## src/rtl/apb_reg_slave_if.sv

```systemverilog
// APB bus bundle shared by the BFM master tasks and the register completer.
// Signals:
//   PSEL, PENABLE, PWRITE, PADDR, PWDATA - driven by the master
//   PREADY, PRDATA                       - driven by the completer
interface apb_reg_slave_if #(
    parameter int unsigned APB_ADDR_WIDTH = 32,
    parameter int unsigned APB_DATA_WIDTH = 32
) ();

    logic                      PSEL;
    logic                      PENABLE;
    logic                      PWRITE;
    logic [APB_ADDR_WIDTH-1:0] PADDR;
    logic [APB_DATA_WIDTH-1:0] PWDATA;
    logic                      PREADY;
    logic [APB_DATA_WIDTH-1:0] PRDATA;

    modport master (
        output PSEL,
        output PENABLE,
        output PWRITE,
        output PADDR,
        output PWDATA,
        input  PREADY,
        input  PRDATA
    );

    modport slave (
        input  PSEL,
        input  PENABLE,
        input  PWRITE,
        input  PADDR,
        input  PWDATA,
        output PREADY,
        output PRDATA
    );

endinterface

```

## src/rtl/apb_reg_slave.sv

```systemverilog
// APB completer with a small word-addressed register file and configurable wait states.
// Word 0 is a read-only ID word; words 1..NUM_REGS-1 are read/write.
// Ports:
//   apbClk - bus clock, all state changes on its rising edge
//   rst    - synchronous active-high reset
//   apb    - APB bus (slave side): PSEL/PENABLE/PWRITE/PADDR/PWDATA in, PREADY/PRDATA out
//   regs_o - flattened register contents, word i at [i*APB_DATA_WIDTH +: APB_DATA_WIDTH]
module apb_reg_slave #(
    parameter int unsigned             APB_ADDR_WIDTH = 32,
    parameter int unsigned             APB_DATA_WIDTH = 32,
    parameter int unsigned             NUM_REGS       = 8,
    parameter int unsigned             WAIT_STATES    = 0,
    parameter logic [APB_DATA_WIDTH-1:0] ID_VALUE     = 32'hA9B0_0001
) (
    input  logic                               apbClk,
    input  logic                               rst,
    apb_reg_slave_if.slave                     apb,
    output logic [NUM_REGS*APB_DATA_WIDTH-1:0] regs_o
);

    localparam int unsigned IdxW     = $clog2(NUM_REGS);
    localparam logic [3:0]  WaitInit = 4'(WAIT_STATES);

    typedef enum logic [0:0] {StIdle, StAccess} state_e;

    state_e                    state_q, state_d;
    logic [IdxW-1:0]           idx_q, idx_d;
    logic                      in_range_q, in_range_d;
    logic                      write_q, write_d;
    logic [3:0]                cnt_q, cnt_d;
    logic                      pready_q, pready_d;
    logic [APB_DATA_WIDTH-1:0] prdata_q, prdata_d;
    logic [APB_DATA_WIDTH-1:0] regs_q [NUM_REGS];
    logic [APB_DATA_WIDTH-1:0] regs_d [NUM_REGS];

    // Decode of the address currently on the bus (used at the setup edge).
    logic [IdxW-1:0]           req_idx;
    logic                      req_in_range;
    logic [APB_DATA_WIDTH-1:0] req_rdata;
    logic [APB_DATA_WIDTH-1:0] lat_rdata;
    logic                      unused_addr_lsbs;

    assign req_idx          = apb.PADDR[2 +: IdxW];
    // Upper address bits above the word index must all be zero to hit the file.
    assign req_in_range     = (apb.PADDR[APB_ADDR_WIDTH-1:IdxW+2] == '0);
    assign unused_addr_lsbs = ^apb.PADDR[1:0];

    // Read data for a transfer: 0 for writes and out-of-range addresses.
    assign req_rdata = (apb.PWRITE || !req_in_range) ? '0 : regs_q[req_idx];
    assign lat_rdata = (write_q || !in_range_q) ? '0 : regs_q[idx_q];

    always_comb begin
        state_d    = state_q;
        idx_d      = idx_q;
        in_range_d = in_range_q;
        write_d    = write_q;
        cnt_d      = cnt_q;
        pready_d   = pready_q;
        prdata_d   = prdata_q;
        regs_d     = regs_q;
        regs_d[0]  = ID_VALUE;

        unique case (state_q)
            StIdle: begin
                // PENABLE without a preceding setup phase is ignored here.
                if (apb.PSEL && !apb.PENABLE) begin
                    state_d    = StAccess;
                    idx_d      = req_idx;
                    in_range_d = req_in_range;
                    write_d    = apb.PWRITE;
                    cnt_d      = WaitInit;
                    // Zero wait states: PREADY/PRDATA valid in the first ACCESS cycle.
                    if (WAIT_STATES == 0) begin
                        pready_d = 1'b1;
                        prdata_d = req_rdata;
                    end
                end
            end
            StAccess: begin
                if (!apb.PSEL) begin
                    // Master abandoned the transfer: no register update.
                    state_d  = StIdle;
                    cnt_d    = '0;
                    pready_d = 1'b0;
                    prdata_d = '0;
                end else if (pready_q && apb.PENABLE) begin
                    if (write_q && in_range_q && (idx_q != '0)) begin
                        regs_d[idx_q] = apb.PWDATA;
                    end
                    state_d  = StIdle;
                    pready_d = 1'b0;
                    prdata_d = '0;
                end else if (cnt_q != '0) begin
                    cnt_d = cnt_q - 4'd1;
                    // Last wait cycle: raise PREADY together with the read data.
                    if (cnt_q == 4'd1) begin
                        pready_d = 1'b1;
                        prdata_d = lat_rdata;
                    end
                end
            end
            default: begin
                state_d = StIdle;
            end
        endcase
    end

    always_ff @(posedge apbClk) begin
        if (rst) begin
            state_q    <= StIdle;
            idx_q      <= '0;
            in_range_q <= 1'b0;
            write_q    <= 1'b0;
            cnt_q      <= '0;
            pready_q   <= 1'b0;
            prdata_q   <= '0;
            regs_q[0]  <= ID_VALUE;
            for (int i = 1; i < int'(NUM_REGS); i++) begin
                regs_q[i] <= '0;
            end
        end else begin
            state_q    <= state_d;
            idx_q      <= idx_d;
            in_range_q <= in_range_d;
            write_q    <= write_d;
            cnt_q      <= cnt_d;
            pready_q   <= pready_d;
            prdata_q   <= prdata_d;
            regs_q     <= regs_d;
        end
    end

    assign apb.PREADY = pready_q;
    assign apb.PRDATA = prdata_q;

    for (genvar g = 0; g < int'(NUM_REGS); g++) begin : g_regs_out
        assign regs_o[g*APB_DATA_WIDTH +: APB_DATA_WIDTH] = regs_q[g];
    end

endmodule

```

## src/flat_wrapper.sv

```systemverilog
// flat-port wrapper written by rule: the top's interface ports become plain ports
module apb_reg_slave_flat 
#(
    parameter int unsigned             APB_ADDR_WIDTH = 32,
    parameter int unsigned             APB_DATA_WIDTH = 32,
    parameter int unsigned             NUM_REGS       = 8,
    parameter int unsigned             WAIT_STATES    = 0,
    parameter logic [APB_DATA_WIDTH-1:0] ID_VALUE     = 32'hA9B0_0001
)
  (apbClk, rst, regs_o, apb_PSEL, apb_PENABLE, apb_PWRITE, apb_PADDR, apb_PWDATA, apb_PREADY, apb_PRDATA);
  apb_reg_slave_if #(.APB_ADDR_WIDTH(APB_ADDR_WIDTH), .APB_DATA_WIDTH(APB_DATA_WIDTH)) apb_i ();
  input  logic apbClk;
  input  logic rst;
  output logic [NUM_REGS*APB_DATA_WIDTH-1:0] regs_o;
  input wire logic [$bits(apb_i.PSEL)-1:0] apb_PSEL;
  input wire logic [$bits(apb_i.PENABLE)-1:0] apb_PENABLE;
  input wire logic [$bits(apb_i.PWRITE)-1:0] apb_PWRITE;
  input wire logic [$bits(apb_i.PADDR)-1:0] apb_PADDR;
  input wire logic [$bits(apb_i.PWDATA)-1:0] apb_PWDATA;
  output wire logic [$bits(apb_i.PREADY)-1:0] apb_PREADY;
  output wire logic [$bits(apb_i.PRDATA)-1:0] apb_PRDATA;
  assign apb_i.PSEL = apb_PSEL;
  assign apb_i.PENABLE = apb_PENABLE;
  assign apb_i.PWRITE = apb_PWRITE;
  assign apb_i.PADDR = apb_PADDR;
  assign apb_i.PWDATA = apb_PWDATA;
  assign apb_PREADY = apb_i.PREADY;
  assign apb_PRDATA = apb_i.PRDATA;
  apb_reg_slave #(.APB_ADDR_WIDTH(APB_ADDR_WIDTH), .APB_DATA_WIDTH(APB_DATA_WIDTH), .NUM_REGS(NUM_REGS), .WAIT_STATES(WAIT_STATES), .ID_VALUE(ID_VALUE)) u_core (.apbClk(apbClk), .rst(rst), .apb(apb_i), .regs_o(regs_o));
endmodule
```

## config.mk

```make
export PLATFORM = asap7
export DESIGN_NAME = apb_reg_slave_flat
export DESIGN_NICKNAME = d
export VERILOG_FILES = /design/src/rtl/apb_reg_slave_if.sv /design/src/rtl/apb_reg_slave.sv /design/src/flat_wrapper.sv
export SDC_FILE = /design/constraint.sdc
export NUM_CORES = 1
export LEC_CHECK = 0
export BUFFER_PORTS_ARGS = -buffer_cell BUFx4_ASAP7_75t_R
export CORE_MARGIN = 1.2
export CORE_UTILIZATION = 50
export CORNER = BC
export CTS_CLUSTER_SIZE = 20
export DETAILED_ROUTE_END_ITERATION = 10
export PLACE_DENSITY = 0.77
export SYNTH_ARGS = -nofsm -noshare
export SYNTH_HDL_FRONTEND = slang
export SYNTH_SLANG_ARGS = --single-unit
```

## constraint.sdc

```tcl
# times in ps, capacitances in fF
create_clock -name apbClk -period 211 [get_ports apbClk]
set_input_delay 42.2 -clock apbClk [delete_from_list [all_inputs] [get_ports apbClk]]
set_output_delay 42.2 -clock apbClk [all_outputs]
set_load 3 [all_outputs]
```

## asap7_excerpts/config.mk

```make
# Some lines of asap7/config.mk
# The design's config.mk overrides what is set with ?=.
export DONT_USE_CELLS          = *x1p*_ASAP7* *xp*_ASAP7*
export DONT_USE_CELLS          += SDF* ICG*
export IO_PLACER_H             ?= M4
export IO_PLACER_V             ?= M5
export MIN_ROUTING_LAYER       ?= M2
export MIN_CLK_ROUTING_LAYER   ?= M4
export MAX_ROUTING_LAYER       ?= M7
```

## asap7_excerpts/tech.lef

```lef
# Some lines of asap7/lef/asap7_tech_1x_201209.lef
LAYER M2
  TYPE ROUTING ;
  DIRECTION HORIZONTAL ;
  WIDTH 0.018 ;
  PITCH 0.045 0.036 ;
END M2
LAYER M3
  TYPE ROUTING ;
  DIRECTION VERTICAL ;
  PITCH 0.036 ;
  WIDTH 0.018 ;
END M3
LAYER M4
  TYPE ROUTING ;
  DIRECTION HORIZONTAL ;
  PITCH 0.048 ;
  WIDTH 0.024 ;
END M4
LAYER M5
  TYPE ROUTING ;
  DIRECTION VERTICAL ;
  PITCH 0.048 ;
  WIDTH 0.024 ;
END M5
LAYER M6
  TYPE ROUTING ;
  DIRECTION HORIZONTAL ;
  PITCH 0.064 ;
  WIDTH 0.032 ;
END M6
LAYER M7
  TYPE ROUTING ;
  DIRECTION VERTICAL ;
  PITCH 0.064 ;
  WIDTH 0.032 ;
  TYPE ROUTING ;
  DIRECTION VERTICAL ;
END M7
# Some lines of asap7/lef/asap7sc7p5t_28_R_1x_220121a.lef
SITE asap7sc7p5t
  CLASS CORE ;
  SIZE 0.054 BY 0.270 ;
END asap7sc7p5t
```

## asap7_excerpts/setRC.tcl

```tcl
# Some lines of asap7/setRC.tcl
# Resistance in kohm and capacitance in fF, per um of wire. Final timing uses extracted values instead.
set_layer_rc -layer M2 -resistance 4.62311E-02 -capacitance 1.84542E-01
set_layer_rc -layer M3 -resistance 3.63251E-02 -capacitance 1.53955E-01
set_layer_rc -layer M4 -resistance 2.03083E-02 -capacitance 1.89434E-01
set_layer_rc -layer M5 -resistance 1.93005E-02 -capacitance 1.71593E-01
set_layer_rc -layer M6 -resistance 1.18619E-02 -capacitance 1.76146E-01
set_layer_rc -layer M7 -resistance 1.25311E-02 -capacitance 1.47030E-01
set_wire_rc -signal -resistance 3.23151E-02 -capacitance 1.73323E-01
set_wire_rc -clock -resistance 5.13971E-02 -capacitance 1.44549E-01
```

## asap7_excerpts/cells.lib

```liberty
/* Excerpt of the cell library that the flow read, with its values unchanged. It holds, for a
   selection of cell families, the type with the most total area after synthesis. It also covers
   part of the worst setup path after layout. Delay tables are given for some arcs of that path, cut
   to the rows and columns near its slews and loads. Of an arc's conditions, only those that set its
   delay on the path are kept. The other tables are samples, cut to their first index points. All
   files have the units and conditions of the first. Everything else is left out. */
/* asap7/lib/NLDM/asap7sc7p5t_INVBUF_RVT_FF_nldm_220122.lib.gz */
library (asap7sc7p5t_INVBUF_RVT_FF_nldm_211120) {
  delay_model : table_lookup;
  capacitive_load_unit (1,ff);
  leakage_power_unit : "1pW";
  time_unit : "1ps";
  voltage_unit : "1V";
  nom_temperature : 0;
  nom_voltage : 0.77;
  operating_conditions (PVT_0P77V_0C) {
    process : 1;
    temperature : 0;
    voltage : 0.77;
  }
  lu_table_template (delay_template_7x7_x1) {
    variable_1 : input_net_transition;
    variable_2 : total_output_net_capacitance;
  }
  cell (BUFx4_ASAP7_75t_R) {
    area : 0.10206;
    pin (Y) {
      direction : output;
      function : "A";
      max_capacitance : 184.32;
      timing () {
        related_pin : "A";
        timing_sense : positive_unate;
        timing_type : combinational;
        cell_rise (delay_template_7x7_x1) {
          index_1 ("5, 10, 20");
          index_2 ("2.88, 5.76, 11.52");
          values ( \
            "17.9418, 20.6091, 25.1072", \
            "19.4929, 22.2241, 26.7628", \
            "22.6094, 25.2545, 29.7397" \
          );
        }
      }
    }
    pin (A) {
      direction : input;
      capacitance : 0.581966;
    }
  }
  cell (BUFx6f_ASAP7_75t_R) {
    area : 0.1458;
    pin (Y) {
      direction : output;
      function : "A";
      max_capacitance : 184.32;
      timing () {
        related_pin : "A";
        timing_sense : positive_unate;
        timing_type : combinational;
        cell_fall (delay_template_7x7_x1) {
          index_1 ("10, 20, 40");
          index_2 ("46.08, 92.16");
          values ( \
            "31.841, 50.0699", \
            "34.9128, 53.1437", \
            "39.6808, 57.9089" \
          );
        }
      }
    }
    pin (A) {
      direction : input;
      capacitance : 1.33316;
    }
  }
  cell (INVx3_ASAP7_75t_R) {
    area : 0.0729;
    pin (Y) {
      direction : output;
      function : "!A";
      max_capacitance : 92.16;
      timing () {
        related_pin : "A";
        timing_sense : negative_unate;
        timing_type : combinational;
        cell_fall (delay_template_7x7_x1) {
          index_1 ("5, 10");
          index_2 ("2.88, 5.76, 11.52");
          values ( \
            "5.15738, 7.41293, 11.901", \
            "6.47355, 8.99894, 13.435" \
          );
        }
      }
    }
    pin (A) {
      direction : input;
      capacitance : 1.95945;
    }
  }
}
/* asap7/lib/NLDM/asap7sc7p5t_OA_RVT_FF_nldm_211120.lib.gz */
library (asap7sc7p5t_OA_RVT_FF_nldm_211120) {
  lu_table_template (delay_template_7x7_x1) {
    variable_1 : input_net_transition;
    variable_2 : total_output_net_capacitance;
  }
  cell (OA211x2_ASAP7_75t_R) {
    area : 0.11664;
    leakage_power () {
      value : 109.87;
    }
    pin (Y) {
      direction : output;
      function : "(A1 * B * C) + (A2 * B * C)";
      max_capacitance : 92.16;
      timing () {
        related_pin : "C";
        timing_sense : positive_unate;
        timing_type : combinational;
        when : "(A1 * A2 * B)";
        cell_fall (delay_template_7x7_x1) {
          index_1 ("160, 320");
          index_2 ("1.44, 2.88, 5.76");
          values ( \
            "68.6112, 72.0345, 77.2663", \
            "94.7547, 98.6063, 104.514" \
          );
        }
      }
    }
    pin (A1) {
      direction : input;
      capacitance : 0.541166;
    }
    pin (A2) {
      direction : input;
      capacitance : 0.570419;
    }
    pin (B) {
      direction : input;
      capacitance : 0.437017;
    }
    pin (C) {
      direction : input;
      capacitance : 0.447261;
    }
  }
}
/* asap7/lib/NLDM/asap7sc7p5t_SIMPLE_RVT_FF_nldm_211120.lib.gz */
library (asap7sc7p5t_SIMPLE_RVT_FF_nldm_250407) {
  cell (NAND2x1_ASAP7_75t_R) {
    area : 0.08748;
    cell_leakage_power : 73.0228;
    leakage_power () {
      value : 73.0228;
    }
    pin (Y) {
      direction : output;
      function : "(!A) + (!B)";
      max_capacitance : 46.08;
    }
    pin (A) {
      direction : input;
      capacitance : 1.07898;
    }
    pin (B) {
      direction : input;
      capacitance : 1.08055;
    }
  }
}
/* asap7/lib/NLDM/asap7sc7p5t_SEQ_RVT_FF_nldm_220123.lib */
library (asap7sc7p5t_SEQ_RVT_FF_nldm_220123) {
  power_lut_template (passive_power_template_7x1) {
    variable_1 : input_transition_time;
  }
  cell (DFFHQNx1_ASAP7_75t_R) {
    area : 0.2916;
    leakage_power () {
      value : 150.698;
    }
    pin (QN) {
      direction : output;
      function : "IQN";
      max_capacitance : 46.08;
    }
    pin (CLK) {
      direction : input;
      capacitance : 0.52201;
      internal_power () {
        when : "(!D * !QN)";
        fall_power (passive_power_template_7x1) {
          index_1 ("5, 10, 20");
          values ( \
            "0.729938, 0.724046, 0.718802" \
          );
        }
      }
    }
    pin (D) {
      direction : input;
      capacitance : 0.62135;
    }
    ff (IQN,IQNN) {
      clocked_on : "CLK";
      next_state : "!D";
    }
  }
}
```

# Word-level counts from Yosys, hierarchy flattened
# Index checks and enable logic that the tools add are counted.
# W data, S select, Z words.
# word_totals
regBits	299
inputBits	69
# op_classes
add_sub_neg	1
order_cmp	3
n_eq_ne	6
n_mux	32
n_bitwise	6
reduce_logical	18
# ops
operator	n
$mux W32	12
$bwmux W256	1
$bmux W32 S3	2
$demux W32 S3	1
$pmux W32 S2	1
$logic_not A27 Y1	1
$mux W4	4
$ge A4 B4 Y1 const B	2
$mux W1	8
$ne A4 B4 Y1 const B	2
$not A3 Y4	2
$pmux W4 S2	1
$ne A3 B3 Y1 const B	2
$reduce_and A3 Y1	2
$logic_and A1 B1 Y1	5
$reduce_or A5 Y1	1
$eq A4 B1 Y1 const B	1
$lt A4 B1 Y1 const B	1
$not A1 Y1	4
$pmux W1 S2	2
$reduce_and A4 Y1	1
$reduce_bool A4 Y1	1
$sub A4 B1 Y4 const B	1
$logic_not A1 Y1	3
4 further kinds	5

# Depth between registers and ports, before layout
# depth
ltp_word	10
mapped_depth	8
depth_no_buf	5

# Worst setup path before layout
# No wires, ideal clock.
# synth_timing
path_kind	input-to-reg
from	in apb_PSEL
to	reg u_core.regs_q (netlist bit u_core.regs_o[230])
setup_time_ps	15.2
t_arrival_ps	197.2
required_time_ps	195.8
setup_slack_ps	-1.4
path_stages	8
path_buffers	3
path_cell_list	BUFx6f > INVx4 > OR4x2 > OR5x1 > BUFx6f > BUFx12f > NAND2x1 > OA211x2
# synth_via
elab_chain_cells	1
# synth_rtl
item	line_no	source
from (decl)	flat_wrapper.sv:15	input wire logic [$bits(apb_i.PSEL)-1:0] apb_PSEL;
$reduce_and A4 Y1 (no line)	--	
to (signal assigned)	apb_reg_slave.sv:129	regs_q <= regs_d;
to (decl)	apb_reg_slave.sv:33	logic [APB_DATA_WIDTH-1:0] regs_q [NUM_REGS];
# No other way between the ends.
# A chain may end at the register's enable or synchronous reset.

# Final worst setup path
# layout_timing
from	in rst
to	reg u_core.regs_q (netlist bit u_core.regs_o[74])
# layout_lines
item	line_no	source
from (decl)	flat_wrapper.sv:13	input logic rst;
# No word-level cell between the ends.

# Use of the excerpt's cells after synthesis
# synth_cells_by_type
lib_cell	n	area_um2
DFFHQNx1	267	77.857
OA211x2	262	30.560
NAND2x1	326	28.518
BUFx6f	12	1.750
types not in the excerpt (31)	1039	90.323
all cells	1906	229.008

# Worst setup path after layout, arc by arc
# With extracted wires. A load is pins plus wire; the timer also models wire resistance, so a delay can differ from the table's value at that load.
# layout_launch
path_kind	input-to-reg
port_arrival_ps	42.2
# layout_arcs
lib_cell	pins	edge_in_out	input_wire_delay_ps	input_slew_ps	fanout	load_cap_fF	arc_delay_ps
BUFx4	A -> Y	rise -> rise	0.1	0.5	2	2.75	16.4
INVx3	A -> Y	rise -> fall	0.2	9.5	4	5.96	8.5
BUFx6f	A -> Y	fall -> fall	1.0	13.1	127	82.06	23.6
OA211x2	C -> Y	fall -> fall	104.3	328.5	1	0.85	94.6
# layout_path_end
t_arrival_ps	290.9
required_time_ps	269.9
setup_slack_ps	-20.9

==> flow_metrics.tcl <==
set metrics [dict create \
    die_area_um2 566 \
    routed_wl_um 6560 \
    crit_end_category "flip-flop" \
    fraction_of_final_layout_cells_with_drive_strength_greater_than_1_pct 43.5 \
    grt_overflow 0 \
    cts.clk_slew.worst_paths_ps 15 \
    final_common_cell "NAND2x1" \
    max_cap_viol_count 0 \
    post_drt_via_cell_ratio 8.16 \
    cts_tree "done" \
    category_of_the_critical_setup_timing_path "in2reg" \
    final-instance-count-excl-fill 2347 \
    grt_start_max_net_pins 135 \
    drt_pass1_iterations 4 \
    synth_area_um2 229 \
    result_of_the_run "finished, violations left" \
    drt-initial-drc-count 550 \
    p_per_area_nw_per_um2 14500 \
    top_level_ports 358 \
    syn_avg_cell_area_um2 0.120 \
    numPlacedInstances 2322 \
    routed-via-count 19200 \
    synth.lib_cells_used.distinct 35 \
    vias_in_the_first_global_route 17000 \
    synth.yosys.seq_area_share_pct 34.0 \
    die_h_um 23.8 \
    layout-area-overhead-vs-synth_pct 17.0 \
    synth-adder-area-share_pct 0 \
    tritoncts_num_sinks 267 \
    number_of_hold_slack_violations_in_the_final_timing_report 0 \
    mostFrequentLayoutCells "NAND2x1 (326), BUFx4 (323), INVx1 (271), DFFHQNx1 (266), OA211x2 (262)" \
    grt.total_usage_pct 13.3 \
    failing_checks "slew limit, setup timing" \
    maxSlewHeadroom_pct -5.98 \
    synthXorXnorAreaFrac_pct 0 \
    crit_arrival_ps 291 \
    clock_buffer_count_from_cts 17 \
    grt_pass1_wl_um 9620 \
    finish.utilization_pct 59.6 \
    netlist_instances 1906 \
    setup_slack_ps -20.9 \
    vdd.ir_drop.worst_mv 8.22 \
    ys_dominant_reg_cell "DFFHQNx1" \
    floorplan.initialDensity_pct 51.0 \
    overall_power_mw 3.88 \
    required_time_of_the_worst_setup_path_ps 270 \
    critical_path.startpoint_type "input port" \
    core_region_area_um2 449 \
    synthArstFlopShare_pct 0 \
    skew_ps 6.28 \
    worst-path-max-fanout 127 \
    report.final.slew_viol_count 38 \
    detail_route.drc_violations 0 \
    combinational_family_with_the_most_area_after_synthesis "compound AO/OA/AOI/OAI gates" \
    placed_wire_length_estimate_after_detailed_placement_um 4770 \
    wire_per_inst_um 2.79 \
    synth_compound_area_share_pct 30.2 \
    layout_min_cycle_time_ps 232 \
    clock_latency_ps 67 \
    placement.setup.worst_slack_ps -28.9 \
    synth-warning-count 1 \
    final_nets 2257 \
    diodes 0 \
    fillerInstances 2369 \
    hold_path_class "in2reg" \
    timing.final.setup_violations 41 \
    power.static_leakage_nw 195 \
    postRouteAntennaNets 0 \
    postCtsSetupBuffers 0 \
    rows 78 \
    post-route-period-util_pct 110 \
    die_x_um 23.8 \
    max_freq_mhz 4310 \
    clock_tree.buffer_depth 3 \
    grt_setup_unrepaired "true" \
    worstMarginPinSlew_ps 339 \
    root_buffer "BUFx8" \
    synth_register_bits 267 \
    buffer_ports.inserted 323 \
    h-tree-depth 1 \
    synth_simple_gate_area_share_pct 22.4 \
    routability_congestion_estimate 0.594 \
]
## area by class of cell
class                      instances  area, um2  area share, %
multi-input combinational       1164        120           44.9
sequential                       267       77.9           29.1
timing repair buffer             432       46.0           17.2
inverter                         274       12.1           4.51
clock buffer                      20       5.28           1.97
tap                              156       4.55           1.70
tie                               32       1.40          0.522
clock inverter                     2      0.292          0.109
## registers in the layout (all words and copies together) (netlist names)
signal             flops
u_core.state_q         1
u_core.idx_q           3
u_core.regs_o        224
u_core.cnt_q           4
u_core.write_q         1
u_core.apb.PRDATA     32
u_core.apb.PREADY      1
u_core.in_range_q      1
## report_power, final
group	switching, mW	internal [mW]
registers	0.00420	1.91
logic	0.301	0.263
clock network	0.695	0.706
## repair_timing
item / 4_1_cts / 5_1_grt
resized for setup: 0 / 3
hold buffers: 0 / 3
endpoints found under the hold margin: 0 / 10
endpoints found under the setup margin: 0 / 18
## routing by layer
layer	track usage, %	vias to the layer above	routed length, um
M7	0	-	0
M6	0	0	7
M5	3.46	4	304
M4	3.98	321	925
M3	27.1	1688	3090
M2	30.2	10100	2230
M1	-	7008	-
## synth_stat cells (2+ instances only)
| library cell | count | share of area (%) |
|---|---|---|
| BUFx2 | 145 | 4.6 |
| AO32x1 | 4 | 0.20 |
| AO222x2 | 6 | 0.46 |
| OA22x2 | 24 | 1.5 |
| DFFHQNx1 | 267 | 34 |
| AOI22x1 | 37 | 2.4 |
| AND5x1 | 27 | 1.4 |
| OR3x1 | 37 | 1.4 |
| AND2x2 | 97 | 3.7 |
| AO211x2 | 8 | 0.81 |
| BUFx6f | 12 | 0.76 |
| AND4x1 | 3 | 0.13 |
| OR2x2 | 2 | 0.076 |
| OA211x2 | 262 | 13 |
| BUFx4f | 2 | 0.10 |
| AND3x1 | 44 | 1.7 |
| AO21x1 | 112 | 4.3 |
| OR4x2 | 3 | 0.15 |
| OR4x1 | 5 | 0.22 |
| BUFx12f | 15 | 1.7 |
| OA21x2 | 87 | 3.9 |
| NOR2x1 | 19 | 0.73 |
| AO221x1 | 25 | 1.6 |
| AOI211x1 | 2 | 0.15 |
| AOI21x1 | 3 | 0.15 |
| BUFx3 | 25 | 0.95 |
| NAND2x1 | 326 | 12 |
| OAI22x1 | 22 | 1.4 |
| OR5x1 | 8 | 0.41 |
| INVx1 | 272 | 5.2 |
## kinds of logic after synthesis
family | after synthesis
buf+inv | 473
flops | 267
compound gates | 592
simple gates | 572
other cells | 2
## final timing paths
path | start | depth (start not counted) | end | slack (ps)
min | rst | 3 | u_core.cnt_q[1]$_SDFFE_PP0P_ | 3
max reg2reg | u_core.write_q$_SDFFE_PP0P_ | 5 | u_core.regs_o[47]$_SDFFE_PP0P_ | 0.4
max | rst | 4 | u_core.regs_o[74]$_SDFFE_PP0P_ | -21
min reg2reg | u_core.cnt_q[3]$_SDFFE_PP0P_ | 1 | u_core.cnt_q[3]$_SDFFE_PP0P_ | 42
## per-stage QoR
stage	hold WS (ps)	area [um2]	TNS [ps]
after global routing	0.142	268	-3.16
after floorplan	39.3	230	0
after CTS	0.554	268	0
after detailed placement	41.1	262	-5300
final	2.69	268	-601
after global placement	41.3	262	-4941
## critical path, stage by stage
cell and delay [ps]:
BUFx4 16, INVx3 9, BUFx6f 24, OA211x2 95
No activity file was read; power rests on OpenSTA's default activity.
